### src/rtl/dispatch_sched.sv
// -----------------------------------------------------------------------------
// dispatch_credit
//   Free-slot counter for one issue queue. It starts full (DEPTH credits).
//   A push takes one credit and an issue returns one. A push and an issue in
//   the same cycle cancel each other. An issue when the counter is already
//   full is dropped, so the count never goes above DEPTH. A flush refills the
//   counter to DEPTH.
//
//   Ports:
//     clk, rst_n : clock, asynchronous active-low reset
//     push       : one entry written into the queue
//     issue      : one entry popped from the queue
//     flush      : squash; queue contents are discarded
//     avail      : at least one free slot
// -----------------------------------------------------------------------------
module dispatch_credit #(
  parameter int DEPTH = 4
) (
  input  logic clk,
  input  logic rst_n,
  input  logic push,
  input  logic issue,
  input  logic flush,
  output logic avail
);

  localparam int W = $clog2(DEPTH + 1);
  localparam logic [W-1:0] FULL = W'(DEPTH);
  localparam logic [W-1:0] ONE  = W'(1);

  logic [W-1:0] credit;

  always_ff @(posedge clk or negedge rst_n) begin
    if (!rst_n) begin
      credit <= FULL;
    end else if (flush) begin
      credit <= FULL;
    end else if (push && !issue) begin
      credit <= credit - ONE;
    end else if (issue && !push && (credit != FULL)) begin
      credit <= credit + ONE;
    end
  end

  assign avail = (credit != '0);

endmodule

// -----------------------------------------------------------------------------
// dispatch_sched
//   Dispatch-stage scheduler. It sits between the decoder and the four issue
//   queues (ALU, MUL, DIV, AGU).
//   - Each queue has a credit counter that tracks its free slots.
//   - Each dispatched instruction gets a ROB tag from the circular tail
//     pointer.
//   - Fetch is back-pressured when the target queue or the ROB is full.
//   - After a branch or JALR is dispatched, dispatch is held until the branch
//     resolves or a flush arrives.
//
//   Ports:
//     clk, rst_n                 : clock, asynchronous active-low reset
//     inst_valid                 : decoded instruction present
//     queue_{alu,mul,div,agu}_en : target queue selected by the decoder
//     ctrl_branch, ctrl_jmp_reg  : instruction is a conditional branch / JALR
//     inst_ready                 : instruction accepted (or dropped) this cycle
//     {alu,mul,div,agu}_push     : write strobe to the issue queue
//     rob_alloc, rob_tag         : ROB allocation strobe and tag (ROB tail)
//     {alu,mul,div,agu}_issue    : queue popped one entry (returns a credit)
//     rob_retire                 : ROB head retired
//     br_resolved                : pending branch resolved, no mispredict
//     flush                      : mispredict squash
//     dispatch_err               : more than one queue enable asserted
// -----------------------------------------------------------------------------
module dispatch_sched #(
  parameter int ALU_DEPTH = 4,
  parameter int MUL_DEPTH = 4,
  parameter int DIV_DEPTH = 2,
  parameter int AGU_DEPTH = 4,
  parameter int ROB_DEPTH = 16,
  parameter int TAG_W     = 4
) (
  input  logic             clk,
  input  logic             rst_n,
  input  logic             inst_valid,
  input  logic             queue_alu_en,
  input  logic             queue_mul_en,
  input  logic             queue_div_en,
  input  logic             queue_agu_en,
  input  logic             ctrl_branch,
  input  logic             ctrl_jmp_reg,
  output logic             inst_ready,
  output logic             alu_push,
  output logic             mul_push,
  output logic             div_push,
  output logic             agu_push,
  output logic             rob_alloc,
  output logic [TAG_W-1:0] rob_tag,
  input  logic             alu_issue,
  input  logic             mul_issue,
  input  logic             div_issue,
  input  logic             agu_issue,
  input  logic             rob_retire,
  input  logic             br_resolved,
  input  logic             flush,
  output logic             dispatch_err
);

  localparam int CNT_W = $clog2(ROB_DEPTH + 1);
  localparam logic [CNT_W-1:0] ROB_FULL = CNT_W'(ROB_DEPTH);
  localparam logic [CNT_W-1:0] CNT_ONE  = CNT_W'(1);
  localparam logic [TAG_W-1:0] TAG_ONE  = TAG_W'(1);

  typedef enum logic {RUN, WAIT_BR} state_t;

  state_t           state, state_nx;
  logic [3:0]       en;        // {agu, div, mul, alu}
  logic [3:0]       avail;
  logic [3:0]       push;
  logic [3:0]       issue;
  logic             one_hot;
  logic             multi;
  logic             tgt_avail;
  logic             rob_full;
  logic             fire;
  logic             retire_eff;
  logic [TAG_W-1:0] head, tail;
  logic [TAG_W-1:0] head_adv;
  logic [CNT_W-1:0] rob_cnt;

  // Target decode. en & (en - 1) clears the lowest set bit, so a non-zero
  // result means two or more enables are asserted.
  assign en        = {queue_agu_en, queue_div_en, queue_mul_en, queue_alu_en};
  assign multi     = ((en & (en - 4'd1)) != 4'd0);
  assign one_hot   = (en != 4'd0) && !multi;
  assign tgt_avail = ((en & avail) != 4'd0);
  assign rob_full  = (rob_cnt == ROB_FULL);
  assign issue     = {agu_issue, div_issue, mul_issue, alu_issue};

  // Instructions with no valid target (no enable, or several enables) are
  // dropped. They only need the FSM to be in RUN to be consumed.
  assign inst_ready = rst_n && !flush && (state == RUN) &&
                      (!one_hot || (tgt_avail && !rob_full));
  assign fire       = inst_valid && inst_ready && one_hot;
  assign push       = fire ? en : 4'd0;

  assign alu_push     = push[0];
  assign mul_push     = push[1];
  assign div_push     = push[2];
  assign agu_push     = push[3];
  assign rob_alloc    = fire;
  assign rob_tag      = rst_n ? tail : '0;
  assign dispatch_err = rst_n && inst_valid && multi;

  dispatch_credit #(.DEPTH(ALU_DEPTH)) u_cr_alu (
    .clk(clk), .rst_n(rst_n), .push(push[0]), .issue(issue[0]),
    .flush(flush), .avail(avail[0]));
  dispatch_credit #(.DEPTH(MUL_DEPTH)) u_cr_mul (
    .clk(clk), .rst_n(rst_n), .push(push[1]), .issue(issue[1]),
    .flush(flush), .avail(avail[1]));
  dispatch_credit #(.DEPTH(DIV_DEPTH)) u_cr_div (
    .clk(clk), .rst_n(rst_n), .push(push[2]), .issue(issue[2]),
    .flush(flush), .avail(avail[2]));
  dispatch_credit #(.DEPTH(AGU_DEPTH)) u_cr_agu (
    .clk(clk), .rst_n(rst_n), .push(push[3]), .issue(issue[3]),
    .flush(flush), .avail(avail[3]));

  // A retire is ignored when the ROB is empty. On a flush the head first
  // takes any retire from this cycle, then the tail snaps back onto it.
  assign retire_eff = rob_retire && (rob_cnt != '0);
  assign head_adv   = head + (retire_eff ? TAG_ONE : '0);

  always_ff @(posedge clk or negedge rst_n) begin
    if (!rst_n) begin
      head    <= '0;
      tail    <= '0;
      rob_cnt <= '0;
    end else if (flush) begin
      head    <= head_adv;
      tail    <= head_adv;
      rob_cnt <= '0;
    end else begin
      head <= head_adv;
      if (fire) begin
        tail <= tail + TAG_ONE;
      end
      if (fire && !retire_eff) begin
        rob_cnt <= rob_cnt + CNT_ONE;
      end else if (!fire && retire_eff) begin
        rob_cnt <= rob_cnt - CNT_ONE;
      end
    end
  end

  always_ff @(posedge clk or negedge rst_n) begin
    if (!rst_n) begin
      state <= RUN;
    end else begin
      state <= state_nx;
    end
  end

  always_comb begin
    state_nx = state;
    if (flush) begin
      state_nx = RUN;
    end else begin
      unique case (state)
        RUN:     if (fire && (ctrl_branch || ctrl_jmp_reg)) state_nx = WAIT_BR;
        WAIT_BR: if (br_resolved) state_nx = RUN;
        default: state_nx = RUN;
      endcase
    end
  end

endmodule

### config.mk
export PLATFORM = ihp-sg13g2
export DESIGN_NAME = dispatch_sched
export DESIGN_NICKNAME = d
export VERILOG_FILES = /design/src/rtl/dispatch_sched.sv
export SDC_FILE = /design/constraint.sdc
export NUM_CORES = 1
export LEC_CHECK = 0
export ABC_CLOCK_PERIOD_IN_PS = 1650
export BUFFER_PORTS_ARGS = -buffer_cell sg13g2_buf_2
export CORE_AREA = 35 35 118 121
export DETAILED_ROUTE_END_ITERATION = 10
export DIE_AREA = 0 0 153 156
export GPL_TIMING_DRIVEN = 0
export HOLD_SLACK_MARGIN = 0.1
export PLACE_DENSITY = 0.68
export SKIP_LAST_GASP = 1
export SYNTH_ARGS = -nofsm -noshare
export SYNTH_HDL_FRONTEND = slang
export SYNTH_HIERARCHICAL = 1
export SYNTH_SLANG_ARGS = --single-unit
### constraint.sdc
create_clock -name clk -period 1.65 [get_ports clk]
set_input_delay 0.0825 -clock clk [delete_from_list [all_inputs] [get_ports clk]]
set_output_delay 0.0825 -clock clk [all_outputs]
set_load 0.01 [all_outputs]
## Word level (Yosys, flattened, before mapping)

Index checks and enable logic that the tools add are counted.

| operators by class | value |
|---|---|
| bitwise logic cells | 3 |
| reduce and logical (&&, ||, !) cells | 55 |
| equality and inequality tests | 5 |
| $add $sub $neg | 13 |
| muxes and demuxes | 24 |

Operators with widths:

| cell | count |
|---|---|
| 2-to-1 mux 3 bit | 9 |
| logical AND 1 bit | 25 |
| nonzero test 3 bit | 8 |
| 2-to-1 mux 4 bit | 4 |
| 2-to-1 mux 5 bit | 3 |
| logical NOT 1 bit | 14 |
| nonzero test 4 bit | 3 |
| adder 3 x 1 -> 3 bit (second input constant) | 3 |
| inequality test 3 bit (second input constant) | 3 |
| subtractor 3 x 1 -> 3 bit (second input constant) | 3 |
| bitwise AND 4 bit | 2 |
| 2-to-1 mux 2 bit | 3 |
| adder 5 x 1 -> 5 bit (second input constant) | 1 |
| == test 5 bit (second input constant) | 1 |
| nonzero test 5 bit | 1 |
| subtractor 5 x 1 -> 5 bit (second input constant) | 1 |
| adder 4 x 1 -> 4 bit | 1 |
| adder 4 x 1 -> 4 bit (second input constant) | 1 |
| 2-to-1 mux 1 bit | 4 |
| nonzero test 2 bit | 2 |
| subtractor 4 x 1 -> 4 bit (second input constant) | 1 |
| adder 2 x 1 -> 2 bit (second input constant) | 1 |
| logical OR 1 bit | 2 |
| inequality test 2 bit (second input constant) | 1 |
| 3 further kinds | 3 |

| word-level totals | value |
|---|---|
| flip-flop bits (word level) | 25 |
| output and inout bits | 11 |
| word-level logic and storage cells | 108 |
| bits of input ports | 16 |

## Depth between registers and ports, before layout

Gate-level depths: netlist of the first run.

| logic depth | value |
|---|---|
| depth after elaboration | 17 |
| depth in mapped cells | 12 |
| mapped depth without buffers | 10 |

## By module

Netlist of the first run, hierarchy kept.

Modules (own cells, without submodules):

| module | sequential area each (um^2) | cells each | times used | area each (um^2) |
|---|---|---|---|---|
| dispatch_sched | 685.8 | 106 | 1 | 1696.3 |
| dispatch_credit at u_cr_agu ... | 147.0 | 20 | 2 | 337.4 |
| dispatch_credit at u_cr_alu | 147.0 | 23 | 1 | 355.6 |
| dispatch_credit at u_cr_div | 98.0 | 14 | 1 | 226.8 |

## Least setup slack after synthesis of the first run

OpenSTA, ideal clock, no wires.

| timing | value |
|---|---|
| kind | register to register |
| start point | register u_cr_alu.credit[0] |
| end point | register u_cr_agu.credit[1] |
| setup time | 0.122 ns |
| data required time | 1.528 ns |
| path slack | 0.081 ns |
| arrival time | 1.447 ns |
| clock period less this slack | 1.569 ns |
| path buffers | 2 |
| stages on the path, launching flop included | 13 |
| cell sequence | dfrbpq_1 nor2_1 nand2_1 a22oi_1 a22oi_1 and3_1 and2_1 buf_8 buf_16 and2_1 nor2b_2 mux2_2 mux2_1 |

| on the way | value |
|---|---|
| word-level cells in the longest chain between the ends | 13 |
| elaborated cells between the ends (all ways) | 16 |
| those cells by class | mux (3); bitwise (1); reduce/logical (12) |

RTL lines:

| element | line | source |
|---|---|---|
| from (decl) | 31 | `logic [W-1:0] credit;` |
| from (signal assigned) | 39 | `credit <= credit - ONE;` |
| from (signal assigned) | 41 | `credit <= credit + ONE;` |
| nonzero test 3 bit * | 45 | `assign avail = (credit != '0);` |
| via avail[0] | 117 | `logic [3:0] avail;` |
| bitwise AND 4 bit * | 135 | `assign tgt_avail = ((en & avail) != 4'd0);` |
| nonzero test 4 bit * | 135 |  |
| logical AND 1 bit * | 142 | `(!one_hot \|\| (tgt_avail && !rob_full));` |
| logical OR 1 bit * | 142 |  |
| logical AND 1 bit * | 141 | `assign inst_ready = rst_n && !flush && (state == RUN) &&` |
| logical AND 1 bit * (2 in series) | 143 | `assign fire = inst_valid && inst_ready && one_hot;` |
| via rob_alloc | 96 | `output logic rob_alloc,` |
| 2-to-1 mux 4 bit * | 144 | `assign push = fire ? en : 4'd0;` |
| via agu_push | 95 | `output logic agu_push,` |
| logical NOT 1 bit | 40 | `end else if (issue && !push && (credit != FULL)) begin` |
| logical AND 1 bit (2 in series) | 40 |  |
| nonzero test 3 bit (no line) | n/a |  |
| to (signal assigned) | 39 |  |
| to (signal assigned) | 41 |  |
| to (decl) | 31 |  |

Mark *: on every way through the listed nets, which the timed path passes. The rest lies on a longest branch.
A chain may end at the register's enable or synchronous reset.

## Worst setup path after layout of the first run

| timing | value |
|---|---|
| start point | register u_cr_alu.credit[1] |
| end point | register u_cr_mul.credit[1] |

| on the way | value |
|---|---|
| word-level cells in the longest chain between the ends | 13 |
| elaborated cells between the ends (all ways) | 16 |
| those cells by class | mux (3); bitwise (1); reduce/logical (12) |

RTL lines:

| element | line |
|---|---|
| nonzero test 3 bit * | 45 |
| via avail[0] | 117 |
| bitwise AND 4 bit * | 135 |
| nonzero test 4 bit * | 135 |
| logical AND 1 bit * | 142 |
| logical OR 1 bit * | 142 |
| logical AND 1 bit * | 141 |
| logical AND 1 bit * (2 in series) | 143 |
| 2-to-1 mux 4 bit * | 144 |
| logical NOT 1 bit | 40 |
| logical AND 1 bit (2 in series) | 40 |
| nonzero test 3 bit (no line) | n/a |
| to (signal assigned) | 39 |
| to (signal assigned) | 41 |
| to (decl) | 31 |

Marked as above.

==> flow_metrics.env, run 1 <==
export IMPL_via_count=1440
export IMPL_p_leak_nw=225.2
export IMPL_slew_headroom_pct=87.05
export IMPL_die_y_um=156
export IMPL_period_share_pct=95.00
export IMPL_arrival_ns=1.66
export IMPL_drtPass1Iterations=4
export IMPL_layout_min_cycle_time_ns=1.567
export IMPL_cts_max_level=2
export IMPL_r2r_start="u_cr_alu/credit[1]"
export IMPL_hold_viol_final=0
export IMPL_num_tap_cells=0
export IMPL_postSynthAreaPerCell_um2=16.14
export IMPL_setup_viol_count_final=0
export IMPL_viasPerCell=5.926
export IMPL_synth_distinct_cells=32
export IMPL_ant_nets=0
export IMPL_p_int_mw=1.363
export IMPL_place_congestion=0.5124
export IMPL_setup_tns_ns=0
export IMPL_outcome="finished, final reports clean"
export IMPL_synth_nets=199
export IMPL_cts_tree="done"
export IMPL_vdd_drop_max_uv=9173
export IMPL_cts_made_buffers=5
export IMPL_hp_class="primary input to flop"
export IMPL_reg2reg_slack_ns=0.08
export IMPL_worst_path_dominant_cell_family="simple AND/OR/NAND/NOR gates"
export IMPL_drv_fanout=0
export IMPL_final_cell_mix="29 x buf_2, 22 x buf_1, 19 x nor2_1"
export IMPL_clk_pin_slew_ns=0.05
export IMPL_fp_dieW_um=153
export IMPL_hold_depth=3
export IMPL_use_metal4_pct=0.1498
export IMPL_cts_sinks=25
export IMPL_core_area_um2=6866
export IMPL_cp_data_required_time_ns=1.74
export IMPL_yosysWarningCount=7
export IMPL_cp_max_fo=8
export IMPL_num_rows=22
export IMPL_sw_frac_of_total_pct=23.95
export IMPL_root_buffer="buf_4"
export IMPL_final_common_cell="buf_2"
export IMPL_finalPower_mw=1.793
export IMPL_diodes=0
export IMPL_clock_path_buffers=2
export IMPL_track_usage_pct=3.345
export IMPL_grt_max_degree=9
export IMPL_power_density_nw_per_um2=507.2
export IMPL_dp_cells=220
export IMPL_wirelength_mm=5.915
export IMPL_cp_cell_sequence="nor2_2 > nand2_2 > a22oi_1 > a22oi_1 > and3_2 > and2_1 > buf_8 > buf_16 > and2_2 > nor2b_2 > mux2_2 > mux2_1"
export IMPL_p_switching_uw=429.2
export IMPL_worstSetupPathType="flop to flop"
export IMPL_hp_start="ctrl_jmp_reg"
export IMPL_grt_busiest_layer="Metal2"
export IMPL_final_util_pct=51.48
export IMPL_drv_cap=0
export IMPL_power_share_combinational_pct=23.9
export IMPL_fin_nets=258
export IMPL_grt_pass1_wl_mm=8.978
export IMPL_end_kind="flop"
export IMPL_grt_use_metal3_pct=5.802
export IMPL_io_pin_count=27
export IMPL_slowest_stage="dfrbpq_2"
export IMPL_final_cells=243
export IMPL_finClkSkew_ns=0.005864
export IMPL_min_to="state"
export IMPL_fmax_mhz=638.0
export IMPL_seq_area_frac_synth_pct=41.47
export IMPL_maxSlewViolCount=0
export IMPL_syn_instance_count=183
export IMPL_rsz0062_at_grt="no"
export IMPL_critical_path_buf_inv_count=2
export IMPL_nFillCells=412
export IMPL_r2r_end="u_cr_mul/credit[1]"
export IMPL_place_hpwl_mm=4.514
export IMPL_synth_seq_cells=25
export IMPL_crit_top_cell="a22oi_1"
export IMPL_syn_to_final_growth_pct=19.66
export IMPL_wire_per_inst_um=24.34
export IMPL_clkPwrFrac_pct=14.7
export IMPL_cp_start_kind="flop"
export IMPL_grt_overflow=0
export IMPL_reg2reg_depth=12
export IMPL_pwr_share_seq_pct=61.4
export IMPL_antenna_found_initial=0
export IMPL_drive_gt1_share_pct=25.93
export IMPL_drt_iter0_drc=89
export IMPL_drc=0
export IMPL_cpPeakStageDelay_ns=0.20
export IMPL_use_metal2_pct=7.619
export IMPL_insertion_delay_ns=0.20
export IMPL_port_buffers=26
export IMPL_worst_pin_slew_ns=0.3248
export IMPL_grt_pass1_vias=1421
export IMPL_synthesis_area_um2=2954
export IMPL_die_area_um2=23870
export IMPL_start_util_pct=43.02
power groups by stage:
stage	logic, mW	registers (mW)	clock network (mW)
2_1_floorplan	0.305	1.09	0
3_3_place_gp	0.398	1.11	0
3_5_place_dp	0.405	1.11	0
4_1_cts	0.428	1.10	0.269
5_1_grt	0.476	1.11	0.290
6_report	0.429	1.10	0.263
routing by layer:
| layer | vias to the layer above | routed length (um) |
|---|---|---|
| Metal1 | 779 | - |
| Metal3 | 18 | 2818 |
| Metal5 | - | 0 |
| Metal2 | 643 | 2979 |
| Metal4 | 0 | 118 |
registers in the layout (all words and copies together) (netlist names):
signal,cells
u_cr_agu/credit,3
tail,4
u_cr_mul/credit,3
head,4
u_cr_alu/credit,3
rob_cnt,5
state,1
u_cr_div/credit,2
tightest hold or removal path: stages:
cell     delay (ns)
buf_2          0.06
o21ai_1        0.10
a21oi_1        0.06
how the worst max path moves through the flow:
| stage | from | end | cells after the start |
|---|---|---|---|
| 2_1_floorplan | u_cr_alu/credit[0] | u_cr_agu/credit[1] | 12 |
| 3_3_place_gp | rst_n | u_cr_agu/credit[1] | 11 |
| 3_5_place_dp | flush | u_cr_mul/credit[1] | 15 |
| 4_1_cts | u_cr_alu/credit[0] | u_cr_alu/credit[2] | 13 |
| 5_1_grt | u_cr_agu/credit[1] | u_cr_mul/credit[1] | 12 |
| 6_report | u_cr_alu/credit[1] | u_cr_mul/credit[1] | 12 |
metrics by stage:
step / worst slack, ns / hold slack [ns] / area [um2]
3_5_place_dp: -0.6367 / 0.2643 / 3270
4_1_cts: 0.003069 / 0.1332 / 3513
6_report: 0.08257 / 0.1366 / 3534
3_3_place_gp: -0.2335 / 0.2697 / 3190
5_1_grt: 0.007204 / 0.1353 / 3534
2_1_floorplan: 0.08086 / 0.1383 / 2954
cell type report:
| class | instances | area, um2 | share of cell area (%) |
|---|---|---|---|
| Buffer | 3 | 39.92 | 1.129 |
| Clock buffer | 5 | 72.58 | 2.053 |
| Clock inverter | 3 | 16.33 | 0.4620 |
| Inverter | 6 | 32.66 | 0.9240 |
| Multi-Input combinational cell | 148 | 1637 | 46.30 |
| Sequential cell | 25 | 1237 | 35.01 |
| Timing Repair Buffer | 53 | 499.0 | 14.12 |
synthesized netlist by cell type, drive strengths merged:
library cell / count / area [um2]
dfrbpq: 25 / 1225
nor2: 22 / 159.7
nor2b: 19 / 186.9
and2: 15 / 136.1
mux2: 15 / 277.6
nand2: 10 / 72.58
a22oi: 9 / 97.64
o21ai: 8 / 72.58
xnor2: 7 / 101.6
a21oi: 6 / 54.43
a221oi: 6 / 87.09
inv: 6 / 32.66
xor2: 5 / 72.58
buf: 4 / 85.28
nand3: 4 / 36.29
nand4: 4 / 43.55
or2: 4 / 39.92
nand2b: 3 / 32.66
nor3: 3 / 27.22
a21o: 2 / 25.40
nand3b: 2 / 25.40
and3: 1 / 12.70
and4: 1 / 14.52
nor4: 1 / 21.77
or3: 1 / 12.70
cell families (layout without fill, tap and decap cells):
kind of cell           count (synthesis)  count (layout)  share of synthesized area (%)
AO/OA/AOI/OAI                         31              31                          11.41
XOR/XNOR                              12              12                          5.897
buffers and inverters                 10              70                          3.993
flip-flops                            25              25                          41.47
multiplexers                          15              15                          9.399
AND/OR/NAND/NOR                       90              90                          27.83
what timing repair did:
action,CTS,global route
hold endpoints to repair,2,0
endpoints found under the setup margin,20,10
hold buffers,2,0
resized for setup,17,6
pin swaps,5,5
setup buffers,10,4
Power figures use the tool's default switching activity.
==> run 2: changes to the inputs <==
--- a/config.mk
+++ b/config.mk
@@ -5,14 +5,15 @@
 export SDC_FILE = /design/constraint.sdc
 export NUM_CORES = 1
 export LEC_CHECK = 0
+export ABC_AREA = 1
 export ABC_CLOCK_PERIOD_IN_PS = 1650
 export BUFFER_PORTS_ARGS = -buffer_cell sg13g2_buf_2
-export CORE_AREA = 35 35 118 121
+export CORE_AREA = 35 35 123 126
 export DETAILED_ROUTE_END_ITERATION = 10
-export DIE_AREA = 0 0 153 156
+export DIE_AREA = 0 0 158 161
 export GPL_TIMING_DRIVEN = 0
 export HOLD_SLACK_MARGIN = 0.1
-export PLACE_DENSITY = 0.68
+export PLACE_DENSITY = 0.69
 export SKIP_LAST_GASP = 1
 export SYNTH_ARGS = -nofsm -noshare
 export SYNTH_HDL_FRONTEND = slang
==> flow_metrics.env, run 2 <==
export IMPL_hp_class="primary input to flop"
export IMPL_finalPower_mw=2.137
export IMPL_io_pin_count=27
export IMPL_period_share_pct=93.67
export IMPL_cts_tree="done"
export IMPL_power_density_nw_per_um2=558.2
export IMPL_start_util_pct=44.31
export IMPL_layout_min_cycle_time_ns=1.546
export IMPL_yosys_area_top_type="dfrbpq_1"
export IMPL_drtPass1Iterations=4
export IMPL_antenna_found_initial=0
export IMPL_diodes=0
export IMPL_critical_path_buf_inv_count=1
export IMPL_ant_nets=0
export IMPL_worst_path_dominant_cell_family="simple AND/OR/NAND/NOR gates"
export IMPL_clock_path_buffers=2
export IMPL_p_leak_nw=250.4
export IMPL_drv_fanout=0
export IMPL_insertion_delay_ns=0.20
export IMPL_grt_overflow=0
export IMPL_drv_cap=0
export IMPL_vdd_drop_max_uv=7613
export IMPL_drive_gt1_share_pct=25.00
export IMPL_yosysWarningCount=7
export IMPL_viasPerCell=5.318
export IMPL_drc=0
export IMPL_clk_pin_slew_ns=0.05
export IMPL_cp_max_fo=8
export IMPL_cts_sinks=25
export IMPL_yosys_top_cells_area="dfrbpq_1 36%, nand2_1 17%, inv_1 6.1%"
export IMPL_grt_pass1_vias=1716
export IMPL_synth_top_cells_by_count="80 x nand2_1, 38 x inv_1, 25 x dfrbpq_1"
export IMPL_syn_to_final_growth_pct=13.14
export IMPL_arrival_ns=1.63
export IMPL_die_area_um2=25440
export IMPL_final_cell_mix="80 x nand2_1, 41 x inv_1, 27 x buf_2"
export IMPL_fin_area_um2=3828
export IMPL_synth_most_common_cell="nand2_1"
export IMPL_regMostFlops="rob_cnt"
export IMPL_slew_headroom_pct=89.75
export IMPL_fin_nets=339
export IMPL_finClkSkew_ns=0.006636
export IMPL_synth_nets=293
export IMPL_outcome="finished, final reports clean"
export IMPL_synthFlopType="dfrbpq_1"
export IMPL_cp_start_kind="flop"
export IMPL_port_buffers=26
export IMPL_root_buffer="buf_4"
export IMPL_synth_distinct_cells=25
export IMPL_num_tap_cells=0
export IMPL_place_hpwl_mm=5.123
export IMPL_cp_data_required_time_ns=1.74
export IMPL_wire_per_inst_um=19.79
export IMPL_crit_top_cell="nand2_1"
export IMPL_core_area_um2=7637
export IMPL_maxSlewViolCount=0
export IMPL_grt_pass1_wl_mm=10.17
export IMPL_cts_made_buffers=5
export IMPL_via_count=1723
export IMPL_track_usage_pct=3.506
export IMPL_setup_viol_count_final=0
export IMPL_synth_top_area_share_pct=36.19
export IMPL_postSynthAreaPerCell_um2=12.22
export IMPL_synthesis_area_um2=3384
export IMPL_reg_top3="rob_cnt (5), head (4), tail (4)"
export IMPL_placed_cell_area_um2=3678
export IMPL_final_cells=324
export IMPL_final_common_cell="nand2_1"
export IMPL_fmax_mhz=647.0
export IMPL_worst_pin_slew_ns=0.2570
export IMPL_wirelength_mm=6.412
export IMPL_synth_seq_cells=25
export IMPL_place_congestion=0.4967
export IMPL_dp_cells=311
export IMPL_cpPeakStageDelay_ns=0.24
export IMPL_slowest_stage="dfrbpq_1"
export IMPL_die_y_um=161
export IMPL_setup_tns_ns=0
export IMPL_hold_viol_final=0
export IMPL_seq_area_frac_synth_pct=36.19
export IMPL_cts_max_level=2
export IMPL_worstSetupPathType="flop to flop"
export IMPL_num_rows=23
export IMPL_largest_reg_flops=5
export IMPL_fp_dieW_um=158
export IMPL_grt_max_degree=9
export IMPL_drt_iter0_drc=88
export IMPL_cp_cell_sequence="nand2_1 > nand2_1 > nand2_1 > nor2_1 > nor2_1 > nand4_1 > buf_4 > nor2_2 > xnor2_1 > nor2b_2 > nand2_2 > nand2_2 > nand3_1 > nor2b_2"
export IMPL_syn_instance_count=277
export IMPL_end_kind="flop"
-- run 2: per-stage QoR --
| stage | utilization, % | hold slack (ns) | worst slack [ns] |
|---|---|---|---|
| finish | 50.13 | 0.1332 | 0.1044 |
| global route | 50.13 | 0.1251 | -0.01572 |
| floorplan | - | 0.1795 | 0.2398 |
| detailed placement | 48.16 | 0.2863 | -0.1432 |
| CTS | 49.54 | 0.1245 | 0.03201 |
| global placement | 47.40 | 0.2865 | -0.007234 |
-- run 2: logic make-up after synthesis --
| group | after synthesis | synth area share (%) |
|---|---|---|
| buffers and inverters | 49 | 9.330 |
| XOR/XNOR | 15 | 6.434 |
| AO/OA/AOI/OAI | 21 | 6.112 |
| flip-flops | 25 | 36.19 |
| AND/OR/NAND/NOR | 167 | 41.93 |
-- run 2: area by class of cell --
cell class / count / area [um2]
multi-input cells: 203 / 1851
clock inverters: 3 / 16.33
clock buffers: 5 / 72.58
plain buffers: 2 / 29.03
inverters: 47 / 286.7
repair buffers: 39 / 341.1
fillers: 490 / 3808
flip-flops and latches: 25 / 1232
-- run 2: worst register-to-register path, stage by stage (launching register included) --
cell and delay [ns]:
dfrbpq_1 0.24, nand2_1 0.06, nand2_1 0.07, nand2_1 0.05, nor2_1 0.04, nor2_1 0.08
nand4_1 0.13, buf_4 0.13, nor2_2 0.11, xnor2_1 0.12, nor2b_2 0.15, nand2_2 0.05
nand2_2 0.04, nand3_1 0.07, nor2b_2 0.10
-- run 2: worst paths after layout --
| kind | slack, ns | end | startpoint | cells after the start |
|---|---|---|---|---|
| max in group asynchronous | 0.97 | state | rst_n | 4 |
| worst max-delay path | 0.10 | rob_cnt[4] | u_cr_div/credit[1] | 14 |
| worst min-delay path | 0.13 | state | ctrl_jmp_reg | 3 |
| min in group asynchronous | 0.25 | u_cr_div/credit[0] | rst_n | 2 |
| worst max register to register | 0.10 | rob_cnt[4] | u_cr_div/credit[1] | 14 |
| worst min register to register | 0.31 | head[2] | head[2] | 1 |
-- run 2: what timing repair did --
| action | in CTS | in global routing |
|---|---|---|
| endpoints found under the setup margin | 0 | 11 |
| hold buffers | 1 | 0 |
| endpoints found under the hold margin | 1 | 0 |
| resized for setup | 0 | 7 |
| setup buffers | 0 | 4 |
-- run 2: power breakdown --
| part | switching, mW | internal (mW) | total, mW |
|---|---|---|---|
| clock network | 0.143 | 0.118 | 0.261 |
| logic | 0.361 | 0.297 | 0.658 |
| registers | 0.118 | 1.10 | 1.22 |
| total | 0.622 | 1.51 | 2.14 |
-- run 2: per-layer routing --
layer	track usage (%)	routed length, um	vias to the layer above
Metal2	8.514	3563	740
Metal4	0	153	0
Metal1	-	-	958
Metal5	0	0	-
Metal3	5.752	2695	25
